===== src/rtl/mem_stage.sv =====
// mem_stage: memory-access stage with req/ack data-memory handshake and MEM/WB register.
// Optional MEM_TIMEOUT_EN aborts an access that waits TIMEOUT cycles without ack and sets mem_err.
module mem_stage #(
   parameter int ADDR_W  = 10,
   parameter int TIMEOUT = 64
) (
   input  logic              clk,
   input  logic              rst,
   input  logic              halt_i,
   input  logic [4:0]        rw_i,
   input  logic [4:0]        desreg_i,
   input  logic              Regwrite_i,
   input  logic              MemToReg_i,
   input  logic              Memwrite_i,
   input  logic              lb_i,
   input  logic [31:0]       ALU_i,
   input  logic [31:0]       mem_din_i,
   input  logic [31:0]       wb_data_i,
   output logic              dmem_req,
   output logic              dmem_we,
   output logic [ADDR_W-1:0] dmem_addr,
   output logic [31:0]       dmem_wdata,
   input  logic              dmem_ack,
   input  logic [31:0]       dmem_rdata,
   output logic              mem_stall,
   output logic [31:0]       wb_data_o,
   output logic [4:0]        rw_o,
   output logic [4:0]        desreg_o,
   output logic              Regwrite_o,
   output logic              halt_o,
   output logic              mem_err
);
   typedef enum logic {IDLE, WAIT} state_t;
   state_t      r_state;
   logic        w_mem_op;
   logic        w_to;
   logic [7:0]  w_byte;
   logic [31:0] w_load;
   logic        w_unused;
   assign w_mem_op  = MemToReg_i | Memwrite_i;
   assign w_byte    = 8'(dmem_rdata >> {ALU_i[1:0], 3'b000});
   assign w_load    = lb_i ? {{24{w_byte[7]}}, w_byte} : dmem_rdata;
   assign mem_stall = (r_state == IDLE) ? w_mem_op : ~(dmem_ack | w_to);
   assign w_unused  = ^{ALU_i[31:ADDR_W+2], TIMEOUT};
`ifdef MEM_TIMEOUT_EN
   localparam int CW = (TIMEOUT > 255) ? $clog2(TIMEOUT) : 8;
   logic [CW-1:0] r_cnt;
   assign w_to = (r_state == WAIT) && !dmem_ack && (r_cnt == CW'(TIMEOUT - 1));
`else
   assign w_to    = 1'b0;
   assign mem_err = 1'b0;
`endif
   always_ff @(posedge clk or negedge rst) begin
      if (!rst) begin
         r_state    <= IDLE;
         dmem_req   <= 1'b0;
         dmem_we    <= 1'b0;
         dmem_addr  <= '0;
         dmem_wdata <= '0;
         wb_data_o  <= '0;
         rw_o       <= '0;
         desreg_o   <= '0;
         Regwrite_o <= 1'b0;
         halt_o     <= 1'b0;
`ifdef MEM_TIMEOUT_EN
         r_cnt      <= '0;
         mem_err    <= 1'b0;
`endif
      end else if (r_state == IDLE) begin
         if (w_mem_op) begin
            r_state    <= WAIT;
            dmem_req   <= 1'b1;
            dmem_we    <= Memwrite_i;
            dmem_addr  <= ALU_i[ADDR_W+1:2];
            dmem_wdata <= mem_din_i;
            wb_data_o  <= '0;
            rw_o       <= '0;
            desreg_o   <= '0;
            Regwrite_o <= 1'b0;
            halt_o     <= 1'b0;
`ifdef MEM_TIMEOUT_EN
            r_cnt      <= '0;
`endif
         end else begin
            wb_data_o  <= wb_data_i;
            rw_o       <= rw_i;
            desreg_o   <= desreg_i;
            Regwrite_o <= Regwrite_i;
            halt_o     <= halt_i;
         end
      end else if (dmem_ack) begin
         // Inputs are still the frozen memory instruction, so they describe this result.
         r_state    <= IDLE;
         dmem_req   <= 1'b0;
         dmem_we    <= 1'b0;
         wb_data_o  <= dmem_we ? 32'd0 : w_load;
         rw_o       <= rw_i;
         desreg_o   <= desreg_i;
         Regwrite_o <= Regwrite_i & ~dmem_we;
         halt_o     <= halt_i;
`ifdef MEM_TIMEOUT_EN
      end else if (w_to) begin
         r_state    <= IDLE;
         dmem_req   <= 1'b0;
         dmem_we    <= 1'b0;
         mem_err    <= 1'b1;
      end else begin
         r_cnt      <= r_cnt + 1'b1;
`endif
      end
   end
endmodule


===== config.mk =====
export PLATFORM = ihp-sg13g2
export DESIGN_NAME = mem_stage
export DESIGN_NICKNAME = d
export VERILOG_FILES = /design/src/rtl/mem_stage.sv
export SDC_FILE = /design/constraint.sdc
export NUM_CORES = 1
export LEC_CHECK = 0
export ABC_AREA = 1
export BUFFER_PORTS_ARGS = -buffer_cell sg13g2_buf_4
export CAP_MARGIN = 20
export CORE_UTILIZATION = 42
export CTS_BUF_LIST = sg13g2_buf_4 sg13g2_buf_8
export DETAILED_ROUTE_END_ITERATION = 10
export GPL_ROUTABILITY_DRIVEN = 0
export PLACE_DENSITY_LB_ADDON = 0.25
export REMOVE_ABC_BUFFERS = 1
export SKIP_CTS_REPAIR_TIMING = 1
export SYNTH_ARGS = -nofsm -noshare
export SYNTH_HDL_FRONTEND = slang
export SYNTH_SLANG_ARGS = --single-unit

===== constraint.sdc =====
create_clock -name clk -period 2.15 [get_ports clk]
set_input_delay 0.215 -clock clk [delete_from_list [all_inputs] [get_ports clk]]
set_output_delay 0.215 -clock clk [all_outputs]
set_load 0.02 [all_outputs]

Yosys cells after proc, flatten, opt, wreduce, memory -nomap -nowiden

Index checks and enable logic that the tools add are counted.

Register bits after elaboration: 89
Input port bits: 146
Output and inout port bits: 90
Word-level logic and storage cells: 46

Equality and inequality tests: 1
Shift operators: 1
Muxes and demuxes: 26
Bitwise gates (word level): 5
Reductions and logical operators: 3

Operators with widths:

| cell                                         | number |
|---|---|
| 32-bit 2-to-1 mux                            | 5 |
| 32-bit by 5-bit >> shifter with 8-bit output | 1 |
| 5-bit 2-to-1 mux                             | 6 |
| 1-bit 2-to-1 mux                             | 15 |
| 2-bit AND reduction                          | 2 |
| 1-bit inverter                               | 3 |
| 2-bit != test (second input constant)        | 1 |
| 2-bit nonzero test                           | 1 |
| 1-bit bitwise AND                            | 1 |
| 1-bit bitwise OR                             | 1 |

Longest topological paths before layout

Gate-level depths: netlist of the first run.

Word-level depth: 5
Depth in mapped cells: 9
Gate-level depth less buffers: 8

Worst setup path before layout of the first run

Ideal clock, no wire load.

Path type: reg2out
Start point: register r_state
End point: output port mem_stall
Data arrival time: 659 ps
Required time: 1,935 ps
Slack: 1,276 ps
Stages on the path, launching flop included: 7
Path buffers: 2
Cells stage by stage: dfrbpq_1 inv_1 nor2_2 buf_8 inv_16 o21ai_1 buf_8

Cells in the longest elaborated chain, start to end: 1

Ends and longest elaborated chain:

| item                   | RTL line | text |
|---|---|---|
| from (decl)            | 34       | `state_t r_state;` |
| from (signal assigned) | 55       | `r_state <= IDLE;` |
| from (signal assigned) | 71       | `r_state <= WAIT;` |
| from (signal assigned) | 93       | `r_state <= IDLE;` |
| 1-bit 2-to-1 mux       | 43       | `assign mem_stall = (r_state == IDLE) ? w_mem_op : ~(dmem_ack \| w_to);` |
| to (decl)              | 25       | `output logic mem_stall,` |

No other way between the ends.

Worst setup path in the final report of the first run

Start point: register r_state
End point: register wb_data_o[28]

Cells in the longest elaborated chain, start to end: 1
Elaborated cells between the ends (all ways): 2
Classes of those cells: eq/ne: 1; mux: 1

Ends and longest elaborated chain:

| item                                                                | RTL line | text |
|---|---|---|
| 2-bit != test (no source line) or 32-bit 2-to-1 mux (tied branches) | -        |  |
| to (signal assigned)                                                | 85       | `wb_data_o <= wb_data_i;` |
| to (signal assigned)                                                | 96       | `wb_data_o <= dmem_we ? 32'd0 : w_load;` |
| to (decl)                                                           | 26       | `output logic [31:0] wb_data_o,` |

Several ways; a longest one is shown, not always the timed one.
A chain may end at the register's enable or synchronous reset.

==> results of run 1 <==
-- where the power goes --
group,switching [mW],internal [mW]
Clock,0.431,0.586
Sequential,0.181,2.91
Combinational,0.867,0.914
Total,1.48,4.41
-- logic make-up after synthesis --
| family | Yosys count | synth area share |
|---|---|---|
| multiplexers | 42 | 0.0933 |
| AO/OA/AOI/OAI | 95 | 0.122 |
| flip-flops | 89 | 0.534 |
| buffers and inverters | 61 | 0.0895 |
| AND/OR/NAND/NOR | 155 | 0.161 |
| other | 1 | 0.000888 |
-- synth_stat cells --
master         count  area share
tielo              1     0.00089
buf_4              2      0.0036
nor2_2             1      0.0013
nand2b_1           4      0.0044
inv_16             1      0.0042
inv_2              4      0.0036
o21ai_1           19       0.021
nor2_1            33       0.029
dlygate4sd1_1      2      0.0036
inv_4              1      0.0013
a21oi_2           21       0.037
a21oi_1           44       0.049
inv_1             30       0.020
nand3_1            3      0.0033
buf_1              1     0.00089
buf_2              3      0.0033
mux2_1            42       0.093
nand4_1            2      0.0027
buf_8             17       0.049
nand2_2           45       0.060
nand2_1           67       0.060
a21o_1             1      0.0016
a22oi_1           10       0.013
dfrbpq_1          89        0.53
-- state kept, by name, summed over array words and instances, names as in the netlist --
| name | flops |
|---|---|
| dmem_wdata | 32 |
| wb_data_o | 32 |
| dmem_addr | 10 |
| desreg_o | 5 |
| rw_o | 5 |
| Regwrite_o | 1 |
| dmem_req | 1 |
| dmem_we | 1 |
| halt_o | 1 |
| r_state | 1 |
-- worst max-delay path, delay by kind of cell, from the launching register on --
family | cells | cell delay (ps)
buffers and inverters | 4 | 680
AND/OR/NAND/NOR | 1 | 270
flip-flops | 1 | 200
AO/OA/AOI/OAI | 2 | 160
-- per-stage QoR --
| step | instances | utilization |
|---|---|---|
| finish | 705 | 0.611 |
| global route | 705 | 0.611 |
| CTS | 705 | 0.611 |
| detailed placement | 681 | 0.588 |
| global placement | 681 | 0.588 |
| floorplan | 418 | - |
-- per-layer routing --
layer	vias up	wire, um
Metal1	2040	-
Metal2	1733	10300
Metal3	40	9510
Metal4	0	259
Metal5	-	0
-- layout make-up --
| cell class | instances | area (um2) | area share |
|---|---|---|---|
| sequential | 89 | 4360 | 0.376 |
| timing repair buffer | 263 | 3470 | 0.299 |
| multi-input combinational | 292 | 3070 | 0.265 |
| clock buffer | 17 | 401 | 0.0346 |
| inverter | 36 | 238 | 0.0205 |
| clock inverter | 7 | 38.1 | 0.00329 |
| tie | 1 | 7.26 | 0.000627 |
-- worst paths after layout --
| kind | start | end |
|---|---|---|
| max in group asynchronous | rst | dmem_wdata[19] |
| max | r_state | wb_data_o[28] |
| min reg2reg | desreg_o[0] | desreg_o[0] |
| min in group asynchronous | rst | wb_data_o[15] |
| max reg2reg | r_state | wb_data_o[28] |
| min | halt_i | halt_o |
-- cell usage in the layout (no fill, tap or decap) --
cell and n:
buf_1 46, a21o_1 1, buf_2 3, dfrbpq_1 89
inv_2 4, o21ai_1 19, nand3_1 3, buf_8 17
nor2_2 1, tielo 1, nand2_2 45, inv_1 37
buf_4 214, a22oi_1 10, nand2_1 67, nor2_1 33
nand2b_1 4, a21oi_2 21, mux2_1 42, inv_4 1
inv_16 1, nand4_1 2, a21oi_1 44
==> results.toml, run 1 <==
[cts]
cts_sinks = 89
clk_path_buf_depth = 2
cts_tree = "built"
root_buffer = "buf_8"
h-tree-depth = 4
cts-buffers-inserted = 17
clk_pin_slew_ps = 30
worstSkewPairLatency_ps = 220

[power]
p_per_area_nw_per_um2 = 508
ir_drop_uv = 5730
power_mw = 5.89
power_leakage_nw = 557

[final_layout]
nNetsFinal = 846
layout-drive-gt1-share = 0.435
diodes = 0
area_growth_pct = 41.8
design_area_um2 = 11600
fill_cells = 992

[routing]
wl_per_cell_um = 28.4
first_pass_iters = 4
wl_mm = 20.0
drc = 0
vias = 3813
drt_iter0_drc = 196
postRouteAntennaNets = 0
via_per_inst = 5.41

[place]
pre_cts_ws_ps = 718
placed_area_um2 = 11100
port_buffers = 214
dp_hpwl_mm = 16.9

[grt]
use_metal4 = 0
grt_busiest_layer = "Metal2"
grt_max_degree = 17
grtUsagemetal2 = 0.218
grt_pass1_vias = 4152
grt_pass1_wl_mm = 30.5
metal3_usage = 0.149
grtUsageTotal = 0.0900
antenna_found_initial = 0
grt-ovfl-total = 0

[sta]
period_share = 0.666
maxSlewViolCount = 0
rsz0062_at_grt = "false"
timing.final.ws_setup_ps = 717
hold_viol = 0
fanout_violations = 1
setup_viol = 0
holdWs_ps = 159
max_freq_mhz = 698
worst-slew-pin-transition_ps = 488
slew_headroom = 0.806
worst_clock_skew_ps = 2.70
fin_crit_ps = 1430
tns_ps = 0

[min_path]
hold_class = "input pin to flip-flop"
hold_depth = 3

[die]
n_tap_cell = 0
core-area_um2 = 18900
die_h_um = 174
std_cell_rows = 36
chipWidth_um = 174
ioPinCount = 236
initial_utilization = 0.431
dieArea_um2 = 30400

[worst_setup_path]
slowest_stage = "nor2_2"
worstSetupPathType = "flip-flop to flip-flop"
path_cells = "inv_1 -> nor2_2 -> buf_1 -> buf_1 -> buf_1 -> a21oi_1 -> a21oi_2"
arrival_ps = 1540
crit_path_end_kind = "flip-flop"
crit_path_max_fanout = 8
worst_path_most_repeated_cell = "buf_1"
critPathMaxStageDelay_ps = 270
rr_worst_depth = 7
rrSetupSlack_ps = 720
cp.required_ps = 2260
cp-start-kind = "flip-flop"

[yosys]
yosysWarnings = 1
synth_seq_cells = 89
syn_area_um2 = 8170
avgSynthCellArea_um2 = 18.4
syn_inst = 443
synth_cell_types = 24
seq_area_frac_synth = 0.534

[status]
violations = "max-fanout violations"
status = "finished, violations left"

[flow_run]
cap_violations = 0
Power figures use the tool's default switching activity.
==> inputs of run 2 (changes only) <==
==> constraint.sdc (replaced) <==
create_clock -name clk -period 1.3 [get_ports clk]
set_input_delay 0.13 -clock clk [delete_from_list [all_inputs] [get_ports clk]]
set_output_delay 0.13 -clock clk [all_outputs]
set_load 0.02 [all_outputs]
==> run 2 against run 1 <==
  * The flow still finishes with violations (max-fanout violations)
  * Highest routed layer unchanged
  * Sequential share of layout area decreased by 0.39 points
  * Critical path depth decreased by 1
  * Combinational power grew 67%
  * Critical path type is now flip-flop to output port
  * Count of clock-buffer cells in the layout stayed put
  * Non-clock buffer count rose by 4
  * Hold slack worse by 94 ps
  * Sequential power rose by 65%
==> results.toml, run 2 (synthesized netlist as in run 1, its figures left out) <==
[status]
status = "finished, violations left"
violations = "max-fanout violations"

[power]
seqPwrFrac = 0.524
p_clk_frac = 0.171
pwr-share-comb = 0.306
p_per_area_nw_per_um2 = 834
p_switching_mw = 2.43
ir_drop_uv = 9970
switching_share = 0.249
intPower_mw = 7.32
power_leakage_nw = 562
power_mw = 9.76

[sta]
fanout_violations = 1
timing.final.ws_setup_ps = 136
setup_viol = 0
worst_clock_skew_ps = 3.84
max_freq_mhz = 859
holdWs_ps = 64.4
hold_viol = 0
fin_crit_ps = 1160
maxSlewViolCount = 0
worst-slew-pin-transition_ps = 290
slew_headroom = 0.884
period_share = 0.896
rsz0062_at_grt = "false"
tns_ps = 0

[cts]
cts_sinks = 89
cts-buffers-inserted = 17
clk_pin_slew_ps = 30
cts_tree = "built"
h-tree-depth = 4
worstSkewPairLatency_ps = 230
clk_path_buf_depth = 2
root_buffer = "buf_8"

[grt]
grt_pass1_vias = 4158
grt_pass1_wl_mm = 30.4
antenna_found_initial = 0
grt-ovfl-total = 0
grt_max_degree = 17
grtUsageTotal = 0.0905

[final_layout]
layout_commonest_cell = "buf_4"
final_cell_count_no_fill = 709
area_growth_pct = 43.3
layout-drive-gt1-share = 0.451
utilization = 0.618
diodes = 0
reg_top3 = "dmem_wdata (32), wb_data_o (32), dmem_addr (10)"
nNetsFinal = 850
design_area_um2 = 11700
layout_common_cells = "buf_4, dfrbpq_1, nand2_1"

[worst_setup_path]
crit_path_max_fanout = 6
path_cells = "inv_1 -> nor2_2 -> buf_8 -> inv_16 -> o21ai_1 -> buf_4"
cp.required_ps = 1170
slowest_stage = "buf_4"
cp_num_buf_inv = 4
critPathMaxStageDelay_ps = 200
crit_path_end_kind = "output port"
worstSetupPathType = "flip-flop to output port"
arrival_ps = 1030
cp-start-kind = "flip-flop"
cp_top_family = "buffers and inverters"

[die]
dieArea_um2 = 30400
std_cell_rows = 36
core-area_um2 = 18900
chipWidth_um = 174
initial_utilization = 0.431
die_h_um = 174
ioPinCount = 236
n_tap_cell = 0

[routing]
first_pass_iters = 6
wl_mm = 20.2
vias = 3924
via_per_inst = 5.53
wl_metal4_um = 401
wl_per_cell_um = 28.5
wl_metal2_mm = 10.2
drc = 0
route.metal3.wl_mm = 9.64
postRouteAntennaNets = 0
drt_iter0_drc = 201

[place]
placed_area_um2 = 11200
port_buffers = 214
pre_cts_ws_ps = 148
place_inst = 684
dp_hpwl_mm = 17.2

[flow_run]
cap_violations = 0

[min_path]
hold_class = "input pin to flip-flop"
-- run 2: cell types whose count changed in the layout (fill, tap and decap cells not counted), sizes merged --
cell / change
buf: +4
-- run 2: power groups by stage --
stage               Clock [mW]  Combinational (mW)  Sequential, mW
floorplan                    0               0.993            5.54
global placement             0                2.98            5.11
detailed placement           0                3.00            5.15
CTS                       1.71                3.02            5.12
global route              1.81                3.20            5.18
finish                    1.66                2.98            5.11
-- run 2: area by class of cell --
| type | instances | area, um2 |
|---|---|---|
| inverters | 36 | 238 |
| fillers | 951 | 7240 |
| clock buffers | 17 | 401 |
| multi-input cells | 292 | 3070 |
| tie cells | 1 | 7.26 |
| clock inverters | 7 | 38.1 |
| repair buffers | 267 | 3590 |
| flip-flops and latches | 89 | 4360 |
-- run 2: tightest hold or removal path: stages --
cell and delay [ps]:
buf_4 60, inv_1 30, o21ai_1 50
-- run 2: final timing paths --
path	start	endpoint	slack, ps	depth (start not counted)
worst min register to register	halt_o	halt_o	290	2
max in group asynchronous	rst	dmem_wdata[11]	700	3
worst min-delay path	desreg_i[2]	desreg_o[2]	60	3
worst max-delay path	r_state	mem_stall	140	6
worst max register to register	r_state	wb_data_o[18]	220	7
min in group asynchronous	rst	dmem_addr[6]	130	1
-- run 2: layer usage --
layer / vias up / part of all wire / GRT usage
Metal1: 2049 / - / -
Metal3: 57 / 0.48 / 0.151
Metal5: - / 0 / 0
Metal2: 1818 / 0.50 / 0.218
Metal4: 0 / 0.020 / 0
==> inputs of run 3 (changes only) <==
--- a/config.mk
+++ b/config.mk
@@ -8,7 +8,9 @@
 export ABC_AREA = 1
 export BUFFER_PORTS_ARGS = -buffer_cell sg13g2_buf_4
 export CAP_MARGIN = 20
-export CORE_UTILIZATION = 42
+export CELL_PAD_IN_SITES_DETAIL_PLACEMENT = 0
+export CELL_PAD_IN_SITES_GLOBAL_PLACEMENT = 2
+export CORE_UTILIZATION = 28
 export CTS_BUF_LIST = sg13g2_buf_4 sg13g2_buf_8
 export DETAILED_ROUTE_END_ITERATION = 10
 export GPL_ROUTABILITY_DRIVEN = 0
==> run 3 against run 2 <==
  * The flow still finishes with violations (max-fanout violations)
  * Clock skew shrank 0.67 ps
  * Register-to-register slack is essentially flat
  * Sequential cell count is the same
  * Non-clock buffer count grew 12
  * First-iteration DRC count shrank 29%
  * Clock power grew 3%
==> results.toml, run 3 (synthesized netlist as in run 1, its figures left out) <==
[routing]
vias = 3856
wl_mm = 22.3
drc = 0
wl_per_cell_um = 30.9
first_pass_iters = 4
drt_iter0_drc = 142
via_per_inst = 5.35
postRouteAntennaNets = 0

[worst_setup_path]
arrival_ps = 1020
cp.required_ps = 1170
crit_path_max_fanout = 6
cp-start-kind = "flip-flop"
critPathMaxStageDelay_ps = 190
worstSetupPathType = "flip-flop to output port"
crit_path_end_kind = "output port"
cp_num_buf_inv = 4
slowest_stage = "dfrbpq_1"
path_cells = "inv_1 -> nor2_2 -> buf_8 -> inv_16 -> o21ai_1 -> buf_4"
cp_top_family = "buffers and inverters"

[power]
pwr-share-comb = 0.306
intPower_mw = 7.33
p_clk_frac = 0.174
seqPwrFrac = 0.520
switching_share = 0.253
power_leakage_nw = 1130
p_switching_mw = 2.49
ir_drop_uv = 11100
p_per_area_nw_per_um2 = 834

[die]
dieArea_um2 = 42400
std_cell_rows = 44
chipWidth_um = 206
ioPinCount = 236
core-area_um2 = 28300
die_h_um = 206
initial_utilization = 0.288
n_tap_cell = 0

[sta]
hold_viol = 0
worst-slew-pin-transition_ps = 286
maxSlewViolCount = 0
rsz0062_at_grt = "false"
period_share = 0.882
worst_clock_skew_ps = 3.16
holdWs_ps = 66.2
setup_viol = 0
fin_crit_ps = 1150
fanout_violations = 1
max_freq_mhz = 872
slew_headroom = 0.886
tns_ps = 0

[grt]
grt_max_degree = 17
grtUsageTotal = 0.0709
grt_pass1_wl_mm = 32.7
grt-ovfl-total = 0
grt_pass1_vias = 4379
antenna_found_initial = 0

[final_layout]
layout_commonest_cell = "buf_4"
utilization = 0.416
diodes = 0
nNetsFinal = 862
final_cell_count_no_fill = 721
layout_common_cells = "buf_4, dfrbpq_1, nand2_1"
layout-drive-gt1-share = 0.437
reg_top3 = "dmem_wdata (32), wb_data_o (32), dmem_addr (10)"
area_growth_pct = 44.1

[place]
port_buffers = 214
place_inst = 693
dp_hpwl_mm = 18.7

[status]
status = "finished, violations left"
violations = "max-fanout violations"

[cts]
cts_sinks = 89
clk_pin_slew_ps = 30
cts_tree = "built"
h-tree-depth = 4
cts-buffers-inserted = 17
root_buffer = "buf_8"
clk_path_buf_depth = 2
worstSkewPairLatency_ps = 230

[flow_run]
cap_violations = 0

[min_path]
hold_class = "input pin to flip-flop"
-- run 3: changes by cell type in the layout (fill, tap and decap cells not counted), sizes merged --
cell | previous run | this run
buf | 284 | 296
-- run 3: final cells by class --
type	instances	area, um2
fillers	1775	16600
flip-flops and latches	89	4360
repair buffers	279	3660
multi-input cells	292	3070
clock buffers	17	401
inverters	36	238
clock inverters	7	38.1
tie cells	1	7.26
-- run 3: per-stage QoR --
step                      setup slack (ps)  cell area [um2]  power (mW)
after floorplan                       -652             7680        6.53
after global placement                83.9            11300        8.16
after detailed placement              44.7            11300        8.19
after CTS                            -41.5            11700        9.93
after global routing                  43.8            11800        10.3
final                                  153            11800        9.82
-- run 3: path summary, 6_finish.rpt --
check                      startpoint              to  slack, ps  cells past startpoint
max reg2reg                   r_state    wb_data_o[0]        210                      7
min in group asynchronous         rst   wb_data_o[23]        140                      1
max in group asynchronous         rst  dmem_wdata[12]        760                      3
min reg2reg                   rw_o[4]         rw_o[4]        290                      2
min                           rw_i[0]         rw_o[0]         70                      3
max                           r_state       mem_stall        150                      6
-- run 3: worst min-delay path, cell delays in order --
cell	delay (ps)
buf_4	60
inv_1	30
o21ai_1	50
-- run 3: power by group through the flow --
stage	Combinational (mW)	Clock, mW	Sequential (mW)
4_1_cts	3.06	1.76	5.12
3_3_place_gp	3.03	0	5.13
5_1_grt	3.25	1.86	5.17
2_1_floorplan	0.993	0	5.54
3_5_place_dp	3.04	0	5.14
6_report	3.00	1.71	5.11
-- run 3: routing by layer --
layer / track usage / vias up / wire length, um
Metal1: - / 2079 / -
Metal2: 0.175 / 1751 / 12000
Metal3: 0.114 / 26 / 10100
Metal4: 0 / 0 / 237
Metal5: 0 / - / 0
